--- config.mk ---
export PLATFORM = ihp-sg13g2
export DESIGN_NAME = branch_resolve_bht
export DESIGN_NICKNAME = d
export VERILOG_FILES = /design/src/rtl/branch_resolve_bht.sv
export SDC_FILE = /design/constraint.sdc
export NUM_CORES = 1
export LEC_CHECK = 0
export BUFFER_PORTS_ARGS = -buffer_cell sg13g2_buf_4
export CAP_MARGIN = 20
export CORE_MARGIN = 35
export CORE_UTILIZATION = 30
export CTS_CLUSTER_DIAMETER = 150
export DETAILED_ROUTE_END_ITERATION = 10
export PLACE_DENSITY = 0.6
export SETUP_SLACK_MARGIN = 0.5
export SYNTH_ARGS = -nofsm -noshare
export SYNTH_HDL_FRONTEND = slang
export SYNTH_SLANG_ARGS = --single-unit
export TNS_END_PERCENT = 1
--- constraint.sdc ---
create_clock -name clk -period 4.59 [get_ports clk]
set_input_delay 0.918 -clock clk [delete_from_list [all_inputs] [get_ports clk]]
set_output_delay 0.918 -clock clk [all_outputs]
set_load 0.05 [all_outputs]
--- src/rtl/branch_resolve_bht.sv ---
// EX-stage branch resolution with a PC-indexed 2-bit BHT for fetch prediction
// and a multi-cycle flush FSM on misprediction. Define BRU_PERF_CNT_EN for perf counters.
module branch_resolve_bht #(
  parameter int unsigned XLEN         = 32,
  parameter int unsigned PC_W         = 32,
  parameter int unsigned BHT_ENTRIES  = 16,
  parameter int unsigned FLUSH_CYCLES = 2,
  parameter int unsigned CNT_W        = 32
) (
  input  logic             clk,
  input  logic             rst_n,
  input  logic [PC_W-1:0]  i_fetch_pc,
  output logic             o_pred_taken,
  input  logic             i_ex_valid,
  input  logic [PC_W-1:0]  i_ex_pc,
  input  logic             i_pred_taken,
  input  logic [XLEN-1:0]  o_rs1,
  input  logic [XLEN-1:0]  o_rs2,
  input  logic [4:0]       BrOp,
  output logic             NextPCSrc,
  output logic             o_mispredict,
  output logic             o_flush,
  output logic [CNT_W-1:0] o_br_cnt,
  output logic [CNT_W-1:0] o_mp_cnt
);

  localparam int unsigned IDX_W = $clog2(BHT_ENTRIES);
  localparam int unsigned FC_W  = (FLUSH_CYCLES > 1) ? $clog2(FLUSH_CYCLES) : 1;

  localparam logic [0:0] S_IDLE  = 1'b0;
  localparam logic [0:0] S_FLUSH = 1'b1;

  logic [0:0]      state;
  logic [FC_W-1:0] flush_cnt;
  logic [1:0]      bht [BHT_ENTRIES];
  logic [IDX_W-1:0] fetch_idx;
  logic [IDX_W-1:0] ex_idx;
  logic            is_cond_op;
  logic            br_taken;
  logic            cond;

  // Only the word-index bits address the table; the rest are intentionally ignored.
  logic unused_pc_bits;
  assign unused_pc_bits = ^{i_fetch_pc[PC_W-1:IDX_W+2], i_fetch_pc[1:0],
                            i_ex_pc[PC_W-1:IDX_W+2], i_ex_pc[1:0]};

  assign fetch_idx    = i_fetch_pc[IDX_W+1:2];
  assign ex_idx       = i_ex_pc[IDX_W+1:2];
  assign o_pred_taken = bht[fetch_idx][1];

  always_comb begin
    br_taken = 1'b0;
    case (BrOp[2:0])
      3'b000:  br_taken = (o_rs1 == o_rs2);
      3'b001:  br_taken = (o_rs1 != o_rs2);
      3'b100:  br_taken = ($signed(o_rs1) <  $signed(o_rs2));
      3'b101:  br_taken = ($signed(o_rs1) >= $signed(o_rs2));
      3'b110:  br_taken = (o_rs1 <  o_rs2);
      3'b111:  br_taken = (o_rs1 >= o_rs2);
      default: br_taken = 1'b0;
    endcase
  end

  assign is_cond_op   = (BrOp[4:3] == 2'b01);
  assign NextPCSrc    = BrOp[4] | (is_cond_op & br_taken);
  assign cond         = i_ex_valid & is_cond_op & (state == S_IDLE);
  assign o_mispredict = cond & (NextPCSrc != i_pred_taken);
  assign o_flush      = (state == S_FLUSH);

  always_ff @(posedge clk or negedge rst_n) begin
    if (!rst_n) begin
      for (int unsigned i = 0; i < BHT_ENTRIES; i++) bht[i] <= 2'b01;
    end else if (cond) begin
      if (NextPCSrc) begin
        if (bht[ex_idx] != 2'b11) bht[ex_idx] <= bht[ex_idx] + 2'b01;
      end else begin
        if (bht[ex_idx] != 2'b00) bht[ex_idx] <= bht[ex_idx] - 2'b01;
      end
    end
  end

  // Counter is loaded with FLUSH_CYCLES-1 so FLUSH lasts exactly FLUSH_CYCLES cycles.
  always_ff @(posedge clk or negedge rst_n) begin
    if (!rst_n) begin
      state     <= S_IDLE;
      flush_cnt <= '0;
    end else begin
      case (state)
        S_IDLE: begin
          if (o_mispredict) begin
            state     <= S_FLUSH;
            flush_cnt <= FC_W'(FLUSH_CYCLES - 1);
          end
        end
        S_FLUSH: begin
          if (flush_cnt == '0) state <= S_IDLE;
          else                 flush_cnt <= flush_cnt - 1'b1;
        end
        default: state <= S_IDLE;
      endcase
    end
  end

`ifdef BRU_PERF_CNT_EN
  logic [CNT_W-1:0] br_cnt;
  logic [CNT_W-1:0] mp_cnt;

  always_ff @(posedge clk or negedge rst_n) begin
    if (!rst_n) begin
      br_cnt <= '0;
      mp_cnt <= '0;
    end else begin
      if (cond && (br_cnt != '1))         br_cnt <= br_cnt + 1'b1;
      if (o_mispredict && (mp_cnt != '1)) mp_cnt <= mp_cnt + 1'b1;
    end
  end

  assign o_br_cnt = br_cnt;
  assign o_mp_cnt = mp_cnt;
`else
  assign o_br_cnt = '0;
  assign o_mp_cnt = '0;
`endif

endmodule

--- ihp-sg13g2_excerpts/config.mk ---
# Excerpt of ihp-sg13g2/config.mk
# The design's config.mk overrides what is set with ?=.
export DONT_USE_CELLS += \
sg13g2_lgcp_1 \
sg13g2_sighold \
sg13g2_slgcp_1 \
sg13g2_dfrbp_2
export IO_PLACER_V ?= Metal2
export IO_PLACER_H ?= Metal3
export CORE_MARGIN ?= 17.5
export PLACE_DENSITY ?= 0.65
export MIN_ROUTING_LAYER    ?= Metal2
export MAX_ROUTING_LAYER    ?= Metal5
--- ihp-sg13g2_excerpts/tech.lef ---
# Excerpt of ihp-sg13g2/lef/sg13g2_tech.lef
LAYER Metal2
  TYPE ROUTING ;
  DIRECTION VERTICAL ;
  PITCH 0.48 ;
  WIDTH 0.20 ;
END Metal2
LAYER Metal3
  TYPE ROUTING ;
  DIRECTION HORIZONTAL ;
  PITCH 0.42 ;
  WIDTH 0.20 ;
END Metal3
LAYER Metal4
  TYPE ROUTING ;
  DIRECTION VERTICAL ;
  PITCH 0.48 ;
  WIDTH 0.20 ;
END Metal4
LAYER Metal5
  TYPE ROUTING ;
  DIRECTION HORIZONTAL ;
  PITCH 0.42 ;
  WIDTH 0.20 ;
END Metal5
# Excerpt of ihp-sg13g2/lef/sg13g2_stdcell.lef
SITE CoreSite
  CLASS CORE ;
  SIZE 0.48 BY 3.78 ;
END CoreSite
--- ihp-sg13g2_excerpts/setRC.tcl ---
# Excerpt of ihp-sg13g2/setRC.tcl
# Resistance in kohm and capacitance in pF, per um of wire. Final timing uses extracted values instead.
set_layer_rc -layer Metal2 -resistance 2.53519E-03 -capacitance 1.69121E-04
set_layer_rc -layer Metal3 -resistance 1.54329E-03 -capacitance 1.82832E-04
set_layer_rc -layer Metal4 -resistance 6.31424E-04 -capacitance 1.66454E-04
set_layer_rc -layer Metal5 -resistance 6.84051E-04 -capacitance 8.57431E-05
set_wire_rc -signal -resistance 2.07259E-03 -capacitance 1.73072E-04
set_wire_rc -clock -resistance 2.48603E-03 -capacitance 1.44812E-04
--- ihp-sg13g2_excerpts/cells.lib ---
/* An excerpt, not the whole library; the values are those that the flow read. Cells: for some kinds
   of gate, the type with the most total area after synthesis of the first run. It also covers part
   of the worst setup path after synthesis of the first run. Some of that path's arcs have their
   delay table, in full. Where several tables fit an arc's edges, the slowest sets its delay; tables
   that set no delay on this path are left out. The other tables are samples, cut to their first
   index points. Other cells, attributes and tables are omitted. */
/* ihp-sg13g2/lib/sg13g2_stdcell_typ_1p20V_25C.lib */
library (sg13g2_stdcell_typ_1p20V_25C) {
  delay_model : table_lookup;
  capacitive_load_unit (1,pf);
  leakage_power_unit : "1pW";
  time_unit : "1ns";
  voltage_unit : "1V";
  nom_temperature : 25;
  nom_voltage : 1.2;
  operating_conditions (sg13g2_stdcell_typ_1p20V_25C) {
    process : 1;
    temperature : 25;
    voltage : 1.2;
  }
  power_lut_template (POWER_7x7ds1) {
    variable_1 : input_transition_time;
    variable_2 : total_output_net_capacitance;
  }
  lu_table_template (TIMING_DELAY_7x7ds1) {
    variable_1 : input_net_transition;
    variable_2 : total_output_net_capacitance;
  }
  power_lut_template (passive_POWER_7x1ds1) {
    variable_1 : input_transition_time;
  }
  cell (sg13g2_buf_1) {
    area : 7.2576;
    cell_leakage_power : 110.317;
    pin (X) {
      direction : "output";
      function : "A";
      max_capacitance : 0.3;
      internal_power () {
        related_pin : "A";
        rise_power (POWER_7x7ds1) {
          index_1 ("0.0186, 0.0966, 0.174");
          index_2 ("0.001, 0.0234");
          values ( \
            "0.00571442, 0.00612442", \
            "0.00544305, 0.00577911", \
            "0.00548104, 0.00572757" \
          );
        }
      }
    }
    pin (A) {
      direction : "input";
      capacitance : 0.00226339;
    }
  }
  cell (sg13g2_dfrbpq_1) {
    area : 48.9888;
    cell_leakage_power : 510.516;
    pin (Q) {
      direction : "output";
      function : "IQ";
      max_capacitance : 0.3;
    }
    pin (CLK) {
      direction : "input";
      capacitance : 0.00276968;
      internal_power () {
        rise_power (passive_POWER_7x1ds1) {
          index_1 ("0.0186, 0.0966, 0.174");
          values ( \
            "0.0110468, 0.0106605, 0.0106869" \
          );
        }
      }
    }
    pin (D) {
      direction : "input";
      capacitance : 0.00141962;
    }
    pin (RESET_B) {
      direction : "input";
      capacitance : 0.00508666;
    }
    ff (IQ,IQN) {
      clear : "RESET_B'";
      clocked_on : "CLK";
      next_state : "D";
    }
  }
  cell (sg13g2_mux4_1) {
    area : 38.1024;
    cell_leakage_power : 464.975;
    pin (X) {
      direction : "output";
      function : "(A0*(!S0*!S1))+(A1*(S0*!S1))+(A2*(!S0*S1))+(A3*(S0*S1))";
      max_capacitance : 0.3;
    }
    pin (A0) {
      direction : "input";
      capacitance : 0.0027824;
    }
    pin (A1) {
      direction : "input";
      capacitance : 0.00275974;
    }
    pin (A2) {
      direction : "input";
      capacitance : 0.00278105;
    }
    pin (A3) {
      direction : "input";
      capacitance : 0.00284281;
    }
    pin (S0) {
      direction : "input";
      capacitance : 0.00824878;
    }
    pin (S1) {
      direction : "input";
      capacitance : 0.00501805;
    }
  }
  cell (sg13g2_nor3_2) {
    area : 16.3296;
    pin (Y) {
      direction : "output";
      function : "!(A+B+C)";
      max_capacitance : 0.6;
      timing () {
        related_pin : "A";
        timing_sense : negative_unate;
        timing_type : combinational;
        cell_rise (TIMING_DELAY_7x7ds1) {
          index_1 ("0.0186, 0.0966, 0.174, 0.3294, 0.6408, 1.263, 2.5074");
          index_2 ("0.001, 0.0468, 0.078, 0.1296, 0.216, 0.36, 0.6");
          values ( \
            "0.0698204, 0.274513, 0.411829, 0.638429, 1.01783, 1.65016, 2.70379", \
            "0.0948904, 0.301871, 0.439684, 0.66699, 1.04692, 1.67923, 2.73304", \
            "0.109775, 0.323608, 0.461461, 0.688967, 1.06903, 1.70201, 2.75691", \
            "0.128533, 0.362803, 0.502901, 0.731004, 1.11134, 1.74478, 2.79978", \
            "0.149125, 0.428172, 0.57874, 0.814054, 1.19694, 1.83053, 2.88534", \
            "0.168562, 0.527175, 0.698296, 0.957682, 1.35908, 2.00138, 3.05584", \
            "0.199321, 0.666973, 0.881741, 1.18385, 1.63132, 2.31513, 3.39595" \
          );
        }
      }
    }
    pin (A) {
      direction : "input";
      capacitance : 0.00575969;
    }
    pin (B) {
      direction : "input";
      capacitance : 0.0057518;
    }
    pin (C) {
      direction : "input";
      capacitance : 0.00557185;
    }
  }
  cell (sg13g2_o21ai_1) {
    area : 9.072;
    pin (Y) {
      direction : "output";
      function : "!((A1+A2)*B1)";
      max_capacitance : 0.3;
      timing () {
        related_pin : "A1";
        timing_sense : negative_unate;
        timing_type : combinational;
        cell_fall (TIMING_DELAY_7x7ds1) {
          index_1 ("0.0186, 0.0966, 0.174, 0.3294, 0.6408, 1.263, 2.5074");
          index_2 ("0.001, 0.0234, 0.039, 0.0648, 0.108, 0.18, 0.3");
          values ( \
            "0.0463427, 0.141384, 0.206096, 0.312835, 0.491527, 0.788969, 1.28459", \
            "0.0732122, 0.176555, 0.241735, 0.348663, 0.527427, 0.824863, 1.32033", \
            "0.089886, 0.206298, 0.274053, 0.382101, 0.560917, 0.858647, 1.35448", \
            "0.11147, 0.254549, 0.329951, 0.444608, 0.626838, 0.925009, 1.42063", \
            "0.137592, 0.328458, 0.419869, 0.550991, 0.749079, 1.05726, 1.55546", \
            "0.166737, 0.433131, 0.552685, 0.716619, 0.949946, 1.29328, 1.81636", \
            "0.199399, 0.565233, 0.732938, 0.954609, 1.25187, 1.66783, 2.264" \
          );
        }
      }
    }
    pin (A1) {
      direction : "input";
      capacitance : 0.00337155;
    }
    pin (A2) {
      direction : "input";
      capacitance : 0.0033406;
    }
    pin (B1) {
      direction : "input";
      capacitance : 0.00320963;
    }
  }
  cell (sg13g2_xnor2_1) {
    area : 14.5152;
    pin (Y) {
      direction : "output";
      function : "!(A^B)";
      max_capacitance : 0.3;
      timing () {
        related_pin : "A";
        timing_sense : positive_unate;
        timing_type : combinational;
        when : "B";
        cell_rise (TIMING_DELAY_7x7ds1) {
          index_1 ("0.0186, 0.0966, 0.174, 0.3294, 0.6408, 1.263, 2.5074");
          index_2 ("0.001, 0.0234, 0.039, 0.0648, 0.108, 0.18, 0.3");
          values ( \
            "0.0729248, 0.140903, 0.184162, 0.255574, 0.375121, 0.574498, 0.906366", \
            "0.10391, 0.172873, 0.216345, 0.287862, 0.407449, 0.606753, 0.939012", \
            "0.125105, 0.195179, 0.238819, 0.31038, 0.43007, 0.62939, 0.961544", \
            "0.155739, 0.228027, 0.271689, 0.343391, 0.463161, 0.66248, 0.994477", \
            "0.198068, 0.277419, 0.320882, 0.392566, 0.512153, 0.711541, 1.04369", \
            "0.25358, 0.345386, 0.390384, 0.462101, 0.581458, 0.78095, 1.11214", \
            "0.325783, 0.438232, 0.486742, 0.560578, 0.68154, 0.882217, 1.21422" \
          );
        }
      }
    }
    pin (A) {
      direction : "input";
      capacitance : 0.00562179;
    }
    pin (B) {
      direction : "input";
      capacitance : 0.00508831;
    }
  }
}
[The excerpt's cells in the synthesized netlist of the first run]
Cells by type
  dfrbpq_1: count 34, total area 1665.6 µm²
  buf_1: count 77, total area 558.8 µm²
  mux4_1: count 14, total area 533.4 µm²
  o21ai_1: count 24, total area 217.7 µm²
  xnor2_1: count 12, total area 174.2 µm²
  nor3_2: count 2, total area 32.7 µm²
  types not in the excerpt (28): count 269, total area 2950.2 µm²
  total: count 432, total area 6132.6 µm²

[Cell delays on the worst setup path before layout of the first run]
OpenSTA, ideal clock, no wires.
Start of the path
  path kind: input -> output
  arrival at the input port: 0.9180 ns
Arc by arc
  xnor2_1: timing arc A->Y, edges rise->rise, slew at the input 0.0000 ns, fanout 2, load 0.0062 pF, cell delay 0.0813 ns, output arrival 0.9993 ns
  nand4_1: timing arc D->Y, edges rise->fall, slew at the input 0.0798 ns, fanout 4, load 0.0115 pF, cell delay 0.1879 ns, output arrival 1.1872 ns
  or4_1: timing arc A->X, edges fall->fall, slew at the input 0.1637 ns, fanout 3, load 0.0114 pF, cell delay 0.2695 ns, output arrival 1.4567 ns
  or4_1: timing arc A->X, edges fall->fall, slew at the input 0.0692 ns, fanout 1, load 0.0029 pF, cell delay 0.2106 ns, output arrival 1.6673 ns
  nand4_1: timing arc D->Y, edges fall->rise, slew at the input 0.0418 ns, fanout 1, load 0.0030 pF, cell delay 0.0504 ns, output arrival 1.7177 ns
  a221oi_1: timing arc A2->Y, edges rise->fall, slew at the input 0.0454 ns, fanout 2, load 0.0081 pF, cell delay 0.0986 ns, output arrival 1.8163 ns
  nor3_2: timing arc A->Y, edges fall->rise, slew at the input 0.0957 ns, fanout 2, load 0.0059 pF, cell delay 0.1168 ns, output arrival 1.9331 ns
  o21ai_1: timing arc A1->Y, edges rise->fall, slew at the input 0.0772 ns, fanout 1, load 0.0084 pF, cell delay 0.1001 ns, output arrival 2.0332 ns
  buf_8: timing arc A->X, edges fall->fall, slew at the input 0.0732 ns, fanout 10, load 0.0380 pF, cell delay 0.1022 ns, output arrival 2.1354 ns
  buf_8: timing arc A->X, edges fall->fall, slew at the input 0.0314 ns, fanout 10, load 0.0790 pF, cell delay 0.0967 ns, output arrival 2.2321 ns
  xnor2_1: timing arc B->Y, edges fall->fall, slew at the input 0.0450 ns, fanout 3, load 0.0092 pF, cell delay 0.1163 ns, output arrival 2.3483 ns
  nor2_1: timing arc B->Y, edges fall->rise, slew at the input 0.0739 ns, fanout 1, load 0.0500 pF, cell delay 0.3464 ns, output arrival 2.6948 ns
End of the path
  data arrival time: 2.6948 ns
  required time: 3.6720 ns
  setup slack: 0.9772 ns

==> results of run 1 <==
-- worst max-delay path, stage by stage --
cell and delay, ns:
buf_4 0.07, xnor2_1 0.10, nand4_1 0.24, or4_1 0.30, or4_1 0.22, nand4_1 0.07, a221oi_1 0.13, nor2b_1 0.11
o21ai_1 0.36, xnor2_1 0.19, nor2_1 0.09, buf_4 0.15
-- power by group --
| group | switching, uW | internal, uW | total (uW) |
|---|---|---|---|
| registers | 25.4 | 483 | 509 |
| logic | 168 | 135 | 303 |
| clock network | 85.1 | 148 | 233 |
| total | 279 | 765 | 1040 |
-- worst max-delay path by stage --
| stage | from | to | slack [ns] | cells after the start |
|---|---|---|---|---|
| 2_1_floorplan | o_rs2[28] | o_mispredict | 0.98 | 12 |
| 3_3_place_gp | o_rs2[30] | o_mispredict | 0.70 | 12 |
| 3_5_place_dp | o_rs2[30] | o_mispredict | 0.69 | 12 |
| 4_1_cts | o_rs2[30] | o_mispredict | 0.69 | 12 |
| 5_1_grt | o_rs2[30] | o_mispredict | 0.50 | 12 |
| 6_report | o_rs2[28] | o_mispredict | 0.70 | 12 |
-- registers in the layout (all words and copies together) (netlist names) --
name / count
o_flush: 1
bht: 32
flush_cnt: 1
-- metrics by stage --
step / power [uW] / cell area [um2] / utilization [%]
global route: 1089 / 7535 / 37.79
floorplan: 734.6 / 6590 / -
CTS: 1041 / 7535 / 37.79
detailed placement: 806.9 / 7290 / 36.56
global placement: 801.5 / 7290 / 36.56
finish: 1045 / 7535 / 37.79
-- metal layers --
| layer | share of wire (%) | wire, um | GRT usage (%) |
|---|---|---|---|
| Metal2 | 53 | 9119 | 11.66 |
| Metal3 | 46 | 7960 | 8.473 |
| Metal4 | 1.1 | 190 | 0 |
| Metal5 | 0 | 0 | 0 |
-- layout by cell type, fill, tap and decap left out --
cell type	n
buf_4	84
tielo	64
nor2b_1	39
dfrbpq_1	34
inv_1	27
mux2_1	27
nand2b_1	26
a221oi_1	24
o21ai_1	24
nor2_1	21
buf_1	21
nand3_1	18
nand4_1	15
mux4_1	14
xnor2_1	12
nor3_1	11
nor4_1	10
a21oi_1	9
buf_8	9
nand2_1	8
xor2_1	8
mux2_2	6
or4_1	4
and4_1	3
or2_1	2
a21o_1	2
nor3_2	2
and2_1	2
nand3b_1	1
and3_1	1
a22oi_1	1
a21oi_2	1
or2_2	1
-- area by class of cell --
cell class / count / area, um2 / area share (%)
clock inverter: 6 / 32.66 / 0.4334
inverter: 21 / 114.3 / 1.517
clock buffer: 9 / 212.3 / 2.817
multi-input combinational: 292 / 3674 / 48.76
sequential: 34 / 1666 / 22.10
timing repair buffer: 105 / 1372 / 18.20
tie: 64 / 464.5 / 6.164
-- logic make-up (layout without fill, tap and decap cells) --
| logic type | Yosys count | count (layout) | synth area share, % |
|---|---|---|---|
| AOI/OAI and AO/OA | 61 | 61 | 11.39 |
| xor gates and xnor gates | 20 | 20 | 4.734 |
| buffers and inverters | 105 | 141 | 12.81 |
| DFF | 34 | 34 | 27.16 |
| muxes | 47 | 47 | 18.64 |
| other | 1 | 64 | 0.1183 |
| and+or+nand+nor | 164 | 164 | 25.15 |
==> results.md, run 1 <==
- P per Cell Area: 138.6 mW/mm2
- Vias per inst: 5.913
- Mapped cell area: 0.006133 mm2
- Slew HR: 82.55%
- Post-CTS Hold Fix Bufs: 0
- Share of cells above drive strength 1: 19.40%
- Initial Util: 30.76%
- Fillers: 1271
- FF+latch count, synth: 34
- Total Wirelength: 17.27 mm
- Reg2Reg Setup Slack: 2.81 ns
- Hold Path Depth: 2
- Area leader, netlist: dfrbpq_1
- Die W: 213.0 um
- Worst-path clk slew: 0.03 ns
- Clk buf depth: 2
- Post-placement cell count: 516
- Status: finished clean
- Largest net degree at the start of global routing: 9
- Sinks on the clock net: 34
- Post-synthesis sequential area ratio: 27.16%
- Die footprint: 0.04536 mm2
- VDD IR-drop max: 0.9895 mV
- Max Fclk: 257.2 MHz
- Worst Max-Slew Pin Slew: 0.4376 ns
- Grt total ovfl: 0
- Critical hold path startpoint: flush_cnt
- Worst Hold Path EP: flush_cnt
- Ys flop type: dfrbpq_1
- CP Class: in -> out
- Max Cap Viol: 0
- RSZ-0062 raised after global routing: no
- Yosys top cell area share: 27.16%
- Most frequent cell after synthesis: buf_1
- Fin crit period: 3.888 ns
- CP endpoint kind: output pin
- First-pass GRT wire length: 24.65 mm
- Setup Slack @ Placement: 0.6914 ns
- CTS tree: built
- Taps Inserted: 0
- Non-Filler Instances: 531
- DP Wirelength: 15.27 mm
- Number of port buffers: 84
- Worst r2r dst: bht[9]
- Root Driver: buf_8
- Pleak: 0.8183 uW
- Max-fanout violation count: 0
- Final #Nets: 664
- # resized after CTS: 0
- Setup Buffers After CTS: 0
- Antenna Cells: 0
- Pins Over Slew Limit: 0
- WL/cell: 32.53 um
- Setup violators final: 0
- Fin. Hold Viols: 0
- Post-route antenna net violation count: 0
- Synthesized area per cell: 14.20 um2
- Required @ worst endpoint: 3.67 ns
- DRT Pass-1 Iters: 4
- Setup WS post-layout: 0.7022 ns
- Initial antenna violation count: 0
- DR DRC count: 0
- Total Neg Setup Slack: 0 ns
- Critical Path Start Type: input port
- Final RePlAce weighted congestion: 0.5784
- Max Fanout on Critical Path: 6
- Post-Syn Instances: 432
- Most frequent cells after synthesis: buf_1, nor2b_1, dfrbpq_1
- FF-to-FF Start: bht[10]
- Synth-to-Final Area Change: 22.87%
- Worst EP arrival: 2.97 ns
- Dominant cells by area after synthesis: dfrbpq_1, buf_1, mux4_1
- Ys Warns: 1
- Layout Skew: 0.003123 ns
- Vias: 3140
- CORE AREA: 0.01994 mm2
- Total GRT Usage: 4.958%
- CTS Buf Count: 9
- Final hold slack: 0.2961 ns
- Distinct cells, synth: 34
- I/O pin cnt: 205
- Vias in the first global route: 3296
- Num rows: 37
- Die Ht: 213.0 um
- Worst hold path class: reg -> reg
- H-tree depth: 3
- Clock Latency Late Sink: 0.17 ns
- R2R cell count: 9
- Final worst-path cycle share: 84.70%
- Iter 0 DRT Violations: 182
Power figures use the tool's default switching activity.
==> inputs of run 2 (changes only) <==
ABC_AREA = 1   (was unset)
clock period = 3.7 ns   (was 4.59 ns; I/O delays follow)
==> run 2 against run 1 <==
Non-clock buffer count is 7 higher. Clock power is 24% higher. Sequential power is 18% higher. Cell count is 33% higher. Sequential share of layout area is 0.50 points lower. Critical path depth is 7 higher.
==> results.md, run 2 <==
- Area leader, netlist: dfrbpq_1
- Grt total ovfl: 0
- First-pass GRT wire length: 25.88 mm
- Slowest CP cell: nor4_2
- Most frequent cell after synthesis: nand2_1
- CP Class: in -> out
- Dominant cells by area after synthesis: dfrbpq_1, nand2_1, nand3_1
- Fin crit period: 3.048 ns
- Iter 0 DRT Violations: 138
- Layout Skew: 0.002721 ns
- Sinks on the clock net: 34
- Ys flop type: dfrbpq_1
- Hold Path Depth: 2
- Most flop-heavy register: bht
- Commonest non-fill, non-tap cell in the layout: nand2_1
- Vias in the first global route: 3717
- Total Wirelength: 17.59 mm
- Total Neg Setup Slack: 0 ns
- CTS tree: built
- Post-synthesis sequential area ratio: 27.14%
- Root Driver: buf_8
- Status: finished clean
- Max Fanout on Critical Path: 4
- Synth-to-Final Area Change: 25.63%
- Critical Path Start Type: input port
- Most frequent cells in the layout: nand2_1, inv_1, buf_4
- CP dominant cell by count: nand2_2
- Total GRT Usage: 5.096%
- CP endpoint kind: output pin
- Setup violators final: 0
- I/O pin cnt: 205
- Worst Max-Slew Pin Slew: 0.3368 ns
- P per Cell Area: 156.3 mW/mm2
- CP max stage delay: 0.18 ns
- VDD IR-drop max: 2.869 mV
- Final RePlAce weighted congestion: 0.6109
- Antenna Cells: 0
- Final worst-path cycle share: 82.37%
- Largest net degree at the start of global routing: 9
- Clk buf depth: 2
- RSZ-0062 raised after global routing: no
- Vias per inst: 5.213
- Crit path cell chain: buf_4 > inv_4 > nand2_2 > nor2b_1 > inv_1 > nor4_2 > nand3_1 > buf_2 > nor2_2 > nand3b_1 > o21ai_1 > a21o_1 > nand2_1 > nand2_2 > nand2_2 > xor2_1 > nand2_2 > inv_1 > buf_8
- Number of port buffers: 84
- Worst EP arrival: 2.31 ns
- Share of cells above drive strength 1: 18.16%
- Clock Latency Late Sink: 0.17 ns
- Ys Warns: 1
- Non-Filler Instances: 705
- Taps Inserted: 0
- Post-route antenna net violation count: 0
- DR DRC count: 0
- Worst-path clk slew: 0.03 ns
- Synthesized area per cell: 10.44 um2
- Post-placement cell count: 682
- Required @ worst endpoint: 2.96 ns
- Max-fanout violation count: 0
- Pleak: 0.7886 uW
- Die Ht: 213.0 um
- Final hold slack: 0.2864 ns
- DRT Pass-1 Iters: 4
- WL/cell: 24.95 um
- Distinct cells, synth: 30
- Slew HR: 86.57%
- Final core occ: 38.68%
- CORE AREA: 0.01994 mm2
- Die W: 213.0 um
- Worst hold path class: reg -> reg
- Fin. Hold Viols: 0
- Pins Over Slew Limit: 0
- Die footprint: 0.04539 mm2
- Most frequent cells after synthesis: nand2_1, inv_1, buf_1
- Reg2Reg Setup Slack: 1.93 ns
- Final #Nets: 838
- Num rows: 37
- Yosys top cell area share: 27.14%
- Post-Syn Instances: 588
- Initial antenna violation count: 0
- FF+latch count, synth: 34
- Max reg flops: 32
- R2R cell count: 12
- CTS Buf Count: 9
- Max Cap Viol: 0
- Max Fclk: 328.1 MHz
- DP Wirelength: 15.65 mm
- Mapped cell area: 0.006138 mm2
- H-tree depth: 3
- Initial Util: 30.79%
- Vias: 3675
==> run 2: cell count changes after synthesis, sizes merged, moves of 10 or more <==
| cell | change |
|---|---|
| a22oi | +18 |
| mux2 | -33 |
| nand2b | -11 |
| a221oi | -22 |
| inv | +70 |
| nor2 | +30 |
| buf | -11 |
| nor2b | -24 |
| xnor2 | -12 |
| mux4 | -14 |
| nand2 | +135 |
| a21oi | +25 |
| nand4 | -10 |
| nand3 | +43 |
==> run 2: metal layers <==
| metal | GRT usage [%] | up-vias | wire, um | part of all wire, % |
|---|---|---|---|---|
| Metal4 | 0 | 0 | 301 | 1.7 |
| Metal3 | 8.470 | 61 | 8106 | 46 |
| Metal5 | 0 | - | 0 | 0 |
| Metal2 | 12.29 | 1610 | 9180 | 52 |
| Metal1 | - | 2004 | - | - |
==> run 2: path summary, 6_finish.rpt <==
check / endpoint / from
hold / removal: bht[8] / bht[8]
setup / recovery: o_mispredict / o_rs1[27]
max in group asynchronous: o_flush / rst_n
hold reg to reg: bht[8] / bht[8]
setup reg to reg: bht[20] / bht[8]
min in group asynchronous: bht[11] / rst_n
==> run 2: power breakdown <==
group,switching [uW],internal (uW)
Sequential,26.0,575
Clock,106,183
Combinational,204,111
==> run 2: logic make-up (layout without fill, tap and decap cells) <==
logic type / Yosys count / after routing / share of synthesized area [%]
AOI/OAI and AO/OA: 80 / 80 / 12.70
and+or+nand+nor: 307 / 307 / 41.39
DFF: 34 / 34 / 27.14
xor gates and xnor gates: 2 / 2 / 0.4730
other: 1 / 64 / 0.1183
buffers and inverters: 164 / 218 / 18.18
==> run 2: critical path, delay by kind of cell <==
kind / cells / cell delay (ns)
and+or+nand+nor: 10 / 0.86
buffers and inverters: 6 / 0.39
AOI/OAI and AO/OA: 2 / 0.20
xor gates and xnor gates: 1 / 0.11
==> run 2: final cells by class <==
type / count / area, um2
Clock buffer: 9 / 212.3
Multi-Input combinational cell: 389 / 3384
Clock inverter: 6 / 32.66
Inverter: 91 / 517.1
Tie cell: 64 / 464.5
Timing Repair Buffer: 112 / 1435
Sequential cell: 34 / 1666
Fill cell: 1352 / 12230
==> run 2: metrics by stage <==
step / cell area, um2 / setup WS (ns) / power, uW
6_report: 7711 / 0.6523 / 1205
5_1_grt: 7711 / 0.4925 / 1266
4_1_cts: 7608 / 0.5515 / 1199
3_5_place_dp: 7363 / 0.5600 / 908.6
3_3_place_gp: 7363 / 0.6110 / 904.2
2_1_floorplan: 6595 / 0.7221 / 819.7
==> run 2: repair_timing <==
action | 4_1_cts | 5_1_grt
hold buffers | 0 | 0
setup buffers | 0 | 8
resized for setup | 0 | 8
hold endpoints to repair | 0 | 0
setup endpoints to repair | 0 | 1
